`config.mk`:
```
export PLATFORM = asap7
export DESIGN_NAME = mips_program_loader
export DESIGN_NICKNAME = d
export VERILOG_FILES = /design/src/rtl/mips_pkg.sv /design/src/rtl/mips_instr_encoder.sv /design/src/rtl/mips_program_loader.sv
export SDC_FILE = /design/constraint.sdc
export NUM_CORES = 1
export LEC_CHECK = 0
export BUFFER_PORTS_ARGS = -buffer_cell BUFx2_ASAP7_75t_R
export CAP_MARGIN = 20
export CORE_UTILIZATION = 40
export CORNER = TC
export CTS_CLUSTER_DIAMETER = 15
export DETAILED_ROUTE_END_ITERATION = 8
export HOLD_SLACK_MARGIN = 2.0
export PLACE_DENSITY = 0.78
export SLEW_MARGIN = 10
export SYNTH_ARGS = -nofsm -noshare
export SYNTH_HDL_FRONTEND = slang
export SYNTH_SLANG_ARGS = --single-unit
```
`constraint.sdc`:
```
# times in ps, capacitances in fF
create_clock -name CLK -period 380 [get_ports CLK]
set_input_delay 57 -clock CLK [delete_from_list [all_inputs] [get_ports CLK]]
set_output_delay 57 -clock CLK [all_outputs]
set_load 2 [all_outputs]
```
`src/rtl/mips_pkg.sv`:
```
// Shared MIPS encoding constants used by both the control-unit decoder and the program loader.
package mips_pkg;

   typedef enum logic [3:0] {
      CMD_ADD  = 4'd0,
      CMD_SUB  = 4'd1,
      CMD_AND  = 4'd2,
      CMD_OR   = 4'd3,
      CMD_SLT  = 4'd4,
      CMD_ADDI = 4'd5,
      CMD_LW   = 4'd6,
      CMD_SW   = 4'd7
   } cmd_op_e;

   localparam logic [5:0] OPCODE_RTYPE = 6'b000000;
   localparam logic [5:0] OPCODE_ADDI  = 6'b001000;
   localparam logic [5:0] OPCODE_LW    = 6'b100011;
   localparam logic [5:0] OPCODE_SW    = 6'b101011;

   localparam logic [5:0] FUNCT_ADD = 6'b100000;
   localparam logic [5:0] FUNCT_SUB = 6'b100010;
   localparam logic [5:0] FUNCT_AND = 6'b100100;
   localparam logic [5:0] FUNCT_OR  = 6'b100101;
   localparam logic [5:0] FUNCT_SLT = 6'b101010;

   localparam int OPCODE_LSB = 26;
   localparam int RS_LSB     = 21;
   localparam int RT_LSB     = 16;
   localparam int RD_LSB     = 11;
   localparam int FUNCT_LSB  = 0;
   localparam int IMM_LSB    = 0;

   typedef enum logic [1:0] {
      ST_IDLE  = 2'd0,
      ST_WRITE = 2'd1,
      ST_DONE  = 2'd2
   } loader_state_e;

   // Shamt field stays zero for every R-type op this loader supports.
   function automatic logic [31:0] r_word(input logic [4:0] rs, input logic [4:0] rt,
                                          input logic [4:0] rd, input logic [5:0] funct);
      return (32'(OPCODE_RTYPE) << OPCODE_LSB) | (32'(rs) << RS_LSB) |
             (32'(rt) << RT_LSB) | (32'(rd) << RD_LSB) | (32'(funct) << FUNCT_LSB);
   endfunction

   function automatic logic [31:0] i_word(input logic [5:0] opcode, input logic [4:0] rs,
                                          input logic [4:0] rt, input logic [15:0] imm);
      return (32'(opcode) << OPCODE_LSB) | (32'(rs) << RS_LSB) |
             (32'(rt) << RT_LSB) | (32'(imm) << IMM_LSB);
   endfunction

endpackage

```
`src/rtl/mips_instr_encoder.sv`:
```
// Combinational encoder: symbolic command fields to a 32-bit MIPS instruction word.
module mips_instr_encoder
   import mips_pkg::*;
(
   input  logic [3:0]  op,
   input  logic [4:0]  rs,
   input  logic [4:0]  rt,
   input  logic [4:0]  rd,
   input  logic [15:0] imm,
   output logic [31:0] word,
   output logic        illegal
);

   always_comb begin
      word    = 32'd0;
      illegal = 1'b0;
      case (op)
         CMD_ADD:  word = r_word(rs, rt, rd, FUNCT_ADD);
         CMD_SUB:  word = r_word(rs, rt, rd, FUNCT_SUB);
         CMD_AND:  word = r_word(rs, rt, rd, FUNCT_AND);
         CMD_OR:   word = r_word(rs, rt, rd, FUNCT_OR);
         CMD_SLT:  word = r_word(rs, rt, rd, FUNCT_SLT);
         CMD_ADDI: word = i_word(OPCODE_ADDI, rs, rt, imm);
         CMD_LW:   word = i_word(OPCODE_LW, rs, rt, imm);
         CMD_SW:   word = i_word(OPCODE_SW, rs, rt, imm);
         default:  illegal = 1'b1;
      endcase
   end

endmodule

```
`src/rtl/mips_program_loader.sv`:
```
// Accepts symbolic commands over valid/ready and writes the encoded words sequentially into instruction memory.
module mips_program_loader
   import mips_pkg::*;
#(
   parameter int DEPTH  = 64,
   parameter int ADDR_W = 6
) (
   input  logic              CLK,
   input  logic              RST,
   input  logic              CMD_VALID,
   output logic              CMD_READY,
   input  logic [3:0]        CMD_OP,
   input  logic [4:0]        CMD_RS,
   input  logic [4:0]        CMD_RT,
   input  logic [4:0]        CMD_RD,
   input  logic [15:0]       CMD_IMM,
   input  logic              CMD_LAST,
   input  logic              RESTART,
   output logic              IMEM_WE,
   output logic [ADDR_W-1:0] IMEM_ADDR,
   output logic [31:0]       IMEM_WDATA,
   output logic [ADDR_W:0]   COUNT,
   output logic              FULL,
   output logic              DONE,
   output logic              ERR
);

   localparam logic [ADDR_W:0] DEPTH_CNT = (ADDR_W + 1)'(DEPTH);

   loader_state_e     state_q, state_n;
   logic [ADDR_W-1:0] addr_q;
   logic [ADDR_W:0]   count_q;
   logic              err_q;
   logic [31:0]       word_p1;
   logic              last_p1;
   logic [31:0]       enc_word;
   logic              enc_illegal;
   logic              hs;

   mips_instr_encoder u_encoder (
      .op      (CMD_OP),
      .rs      (CMD_RS),
      .rt      (CMD_RT),
      .rd      (CMD_RD),
      .imm     (CMD_IMM),
      .word    (enc_word),
      .illegal (enc_illegal)
   );

   assign FULL       = (count_q == DEPTH_CNT);
   assign CMD_READY  = (state_q == ST_IDLE) && !FULL;
   assign hs         = CMD_VALID && CMD_READY && !RESTART;
   // A RESTART during WRITE aborts the pending store in the same cycle.
   assign IMEM_WE    = (state_q == ST_WRITE) && !RESTART;
   assign IMEM_ADDR  = addr_q;
   assign IMEM_WDATA = word_p1;
   assign COUNT      = count_q;
   assign DONE       = (state_q == ST_DONE);
   assign ERR        = err_q;

   always_comb begin
      state_n = state_q;
      case (state_q)
         ST_IDLE: begin
            if (hs) begin
               if (!enc_illegal)  state_n = ST_WRITE;
               else if (CMD_LAST) state_n = ST_DONE;
            end
         end
         ST_WRITE: state_n = last_p1 ? ST_DONE : ST_IDLE;
         ST_DONE:  state_n = ST_DONE;
         default:  state_n = ST_IDLE;
      endcase
      if (RESTART) state_n = ST_IDLE;
   end

   // Stage p1: command latched at the handshake, written to memory the following cycle.
   always_ff @(posedge CLK or posedge RST) begin
      if (RST) begin
         state_q <= ST_IDLE;
         addr_q  <= '0;
         count_q <= '0;
         err_q   <= 1'b0;
         word_p1 <= 32'd0;
         last_p1 <= 1'b0;
      end else begin
         state_q <= state_n;
         if (RESTART) begin
            addr_q  <= '0;
            count_q <= '0;
            err_q   <= 1'b0;
         end else begin
            if (hs && enc_illegal) err_q <= 1'b1;
            if (hs && !enc_illegal) begin
               word_p1 <= enc_word;
               last_p1 <= CMD_LAST;
            end
            if (IMEM_WE) begin
               addr_q  <= addr_q + 1'b1;
               count_q <= count_q + 1'b1;
            end
         end
      end
   end

endmodule

```
==> results by stage <==
Status:
- The flow ran to the end, and the final reports show no timing, DRC or antenna violations.

Synthesis:
- Synthesis produced 253 cells.
- The post-synthesis cell area is 35.31 sq um.
- The most area-hungry cell type in the Yosys netlist is DFFASRHQNx1_ASAP7_75t_R.
- The number of distinct library cell variants in the gate-level netlist after synthesis is 29.
- The synthesized design contains 45 register bits.
- Counting instances in the post-synthesis netlist gives the leading cell types as 56 x INVx1_ASAP7_75t_R, 45 x DFFASRHQNx1_ASAP7_75t_R, 24 x OA21x2_ASAP7_75t_R.
- In the post-synthesis netlist, the biggest area contributors are DFFASRHQNx1_ASAP7_75t_R 48%, OAI21x1_ASAP7_75t_R 7.6%, INVx1_ASAP7_75t_R 6.9%, OA21x2_ASAP7_75t_R 6.9%, OR3x1_ASAP7_75t_R 4.2%.
- The most instantiated library cell after synthesis is INVx1_ASAP7_75t_R.
- The async set-or-reset flop fraction in the synthesized netlist is 100.0%.
- The top cell type's share of synthesized area is 48.31%.
- The sequential area share after synthesis is 48.31%.
- The number of warning messages in the yosys log is 1.
- For this run, the leading register cell type out of synthesis is DFFASRHQNx1_ASAP7_75t_R.
- Averaged over all synthesized cells, the footprint is 0.1396 sq um.

GRT:
- The global-route wire length before repair is 1155 um.
- The number of global-route vias before repair is 2516.
- In the global route stage, M3 resource usage came out at 12.51%.
- The M2 layer usage reported by global route is 15.53%.
- The total global routing track utilization is 7.023%.
- For this run, global-route usage on M4 was measured as 3.801%.
- The total grt overflow is 0.
- The pin count of the biggest net entering global routing is 46.
- The most crowded layer after global routing is M2.

Routing:
- In the routed layout, each cell is associated on average with a via count of 5.863.
- In this run the remaining antenna-violating nets after routing total 0.
- After the first detailed-routing iteration, the DRC count stood at 97.
- For this run, design rule violations remaining after detail routing come to 0.
- Dividing the detail-routed wire length by the instance count gives 1.596 um.
- The overall routed net length is 710 um.
- The total vias in the final route is 2609.
- For this run, the detailed router's first-pass iteration total came to 4.

Cells and area:
- The post-route netlist has 37.40% of its cells at a drive strength greater than 1.
- The final layout net count is 417.
- The number of inserted diodes is 0.
- The relative area change from synthesis to final layout is 26.55%.

Setup path:
- Along the worst path, the maximum fanout reaches 21.
- The critical path data required time is 323 ps.
- The worst setup path is of the reg2out kind.
- In this run the register-to-register setup slack is 75 ps.
- The critical path starts at COUNT[2].
- The startpoint identified for the worst register-to-register timing path is state_q[0].
- The endpoint arrival time on the critical path is 298 ps.
- The startpoint type of the worst setup path is a flip-flop.
- The endpoint type of the worst setup path is a primary output.
- The reg-to-reg endpoint is IMEM_WDATA[18].
- The number of cells traversed by the worst register-to-register path is 5.

Timing:
- Setup repair after global routing left no endpoint under its margin.
- The total negative slack is 0 ps.
- The final number of max-transition violations is 0.
- Derived from the worst setup path, the maximum achievable clock frequency is 2817 MHz.
- The clock period could shrink to 354.9 ps.
- The ratio of final minimum period to clock period is 93.40%.
- The number of endpoints with negative hold slack in the final report came to 0.
- Setup violations remaining at the end of the flow were counted as 0.
- Measured against its own limit, the worst slew margin works out to 39.73%.
- The transition at the pin with the smallest max-transition slack is 192.9 ps.
- The worst-case hold slack is 14.68 ps.
- Between clock sinks in the finished design, the worst skew comes to 5.409 ps.

Die:
- In this run the standard cell core region covers 85.76 sq um.
- The floorplan die width is 11.40 um.
- The number of cell rows is 34.
- The die area is 129.8 sq um.
- The boundary pin count is 90.
- The initial utilization of the core area, before any placement, comes to 41.18%.
- The die is 11.40 um tall.

Worst hold path:
- The end point of the worst hold path is ERR.
- In this run the most critical hold path is launched from RESTART.
- The worst hold path stage count is 2.
- The worst hold path belongs to the class in2reg.

Clocking:
- After clock tree synthesis, the flow added hold-fix buffers numbering 0.
- TritonCTS built the clock tree.
- CTS saw 45 sinks.
- Buffers added to address setup during post-CTS repair amount to 0.
- After clock tree synthesis, the repair step resized 0 gates.
- The buffer type at the clock tree root is BUFx2_ASAP7_75t_R.
- The largest buffer count on any clock path is 2.
- TritonCTS created 5 clock buffers.
- Clock latency on the worst-skew pair, taken at its later pin, is 54 ps.
- The total number of H-tree levels is 2.
- The clock-pin slew on the worst setup and hold paths is 39 ps.

Placed design:
- Input and output buffers added on the ports amount to 87.
- The placer congestion estimate is 0.5446.
- Detailed placement finished with a half-perimeter wire length of 570.8 um.

Pwr:
- The worst-case IR drop observed on VDD is 2.005 mV.
- The power density over the cells is 7132 nW/um^2.
- The cell leakage power is 30.97 nW.
- The sum of internal, switching and leakage power is 0.3187 mW.

Flow run:
- The number of max-cap violations is 0.
[logic make-up (layout without fill, tap and decap cells)]
group | Yosys count | after routing | share of synthesized area [%]
buf+inv | 76 | 155 | 12.55
xor+xnor | 4 | 4 | 1.817
compound gates | 64 | 64 | 19.78
other cells | 2 | 47 | 0.2477
simple gates | 62 | 62 | 17.30
flops | 45 | 45 | 48.31
[cells in the final DEF, fill, tap and decap left out, types with 3 or more instances in the layout]
cell / n
OA21x2_ASAP7_75t_R: 24
BUFx2_ASAP7_75t_R: 92
NOR2x1_ASAP7_75t_R: 5
AO22x1_ASAP7_75t_R: 5
XNOR2x2_ASAP7_75t_R: 4
OR5x1_ASAP7_75t_R: 4
AOI21x1_ASAP7_75t_R: 3
AND3x1_ASAP7_75t_R: 12
OAI21x1_ASAP7_75t_R: 23
BUFx3_ASAP7_75t_R: 3
AND2x2_ASAP7_75t_R: 6
OR4x1_ASAP7_75t_R: 10
AO21x1_ASAP7_75t_R: 7
TIEHIx1_ASAP7_75t_R: 45
OR3x1_ASAP7_75t_R: 17
INVx1_ASAP7_75t_R: 55
DFFASRHQNx1_ASAP7_75t_R: 45
[worst max-delay path: stages (launching register included)]
cell and delay (ps):
DFFASRHQNx1_ASAP7_75t_R 79, AND3x1_ASAP7_75t_R 31, AND5x2_ASAP7_75t_R 73, NOR2x1_ASAP7_75t_R 27, BUFx2_ASAP7_75t_R 28
[per-layer routing]
metal	wire length [um]	share of wire, %
M7	0	0
M6	0	0
M5	46	6.5
M4	93	13
M3	313	44
M2	256	36
[where the power goes]
| group | switching [mW] | internal (mW) | total, mW |
|---|---|---|---|
| Sequential | 0.0122 | 0.133 | 0.145 |
| Combinational | 0.0536 | 0.0511 | 0.105 |
| Clock | 0.0430 | 0.0256 | 0.0686 |
[final cells by class]
| cell class | instances | area [sq um] |
|---|---|---|
| inverters | 58 | 2.610 |
| tie cells | 47 | 2.056 |
| clock inverters | 1 | 0.07290 |
| flip-flops and latches | 45 | 17.06 |
| well taps | 68 | 1.983 |
| repair buffers | 90 | 6.605 |
| clock buffers | 6 | 0.5686 |
| multi-input cells | 130 | 13.73 |
| fillers | 464 | 41.07 |
[per-stage QoR]
stage | utilization, % | setup slack [ps] | instance area, sq um | std cells
final | 52.11 | 25.07 | 44.69 | 445
after floorplan | - | 123.7 | 37.28 | 298
after CTS | 52.11 | 23.54 | 44.69 | 445
after global placement | 51.36 | 85.75 | 44.05 | 438
after detailed placement | 51.36 | 80.95 | 44.05 | 438
after global routing | 52.11 | 12.75 | 44.69 | 445
[registers in the layout, indices dropped and copies added (netlist names)]
name / flops
COUNT: 7
ERR: 1
IMEM_ADDR: 6
IMEM_WDATA: 28
last_p1: 1
state_q: 2
[how the worst max path moves through the flow]
stage,endpoint,slack [ps],depth (start not counted)
3_3_place_gp,IMEM_WDATA[9],86,5
4_1_cts,CMD_READY,24,4
3_5_place_dp,IMEM_WDATA[8],81,5
6_report,CMD_READY,25,4
2_1_floorplan,CMD_READY,124,4
5_1_grt,CMD_READY,13,4
Power figures use the tool's default switching activity.
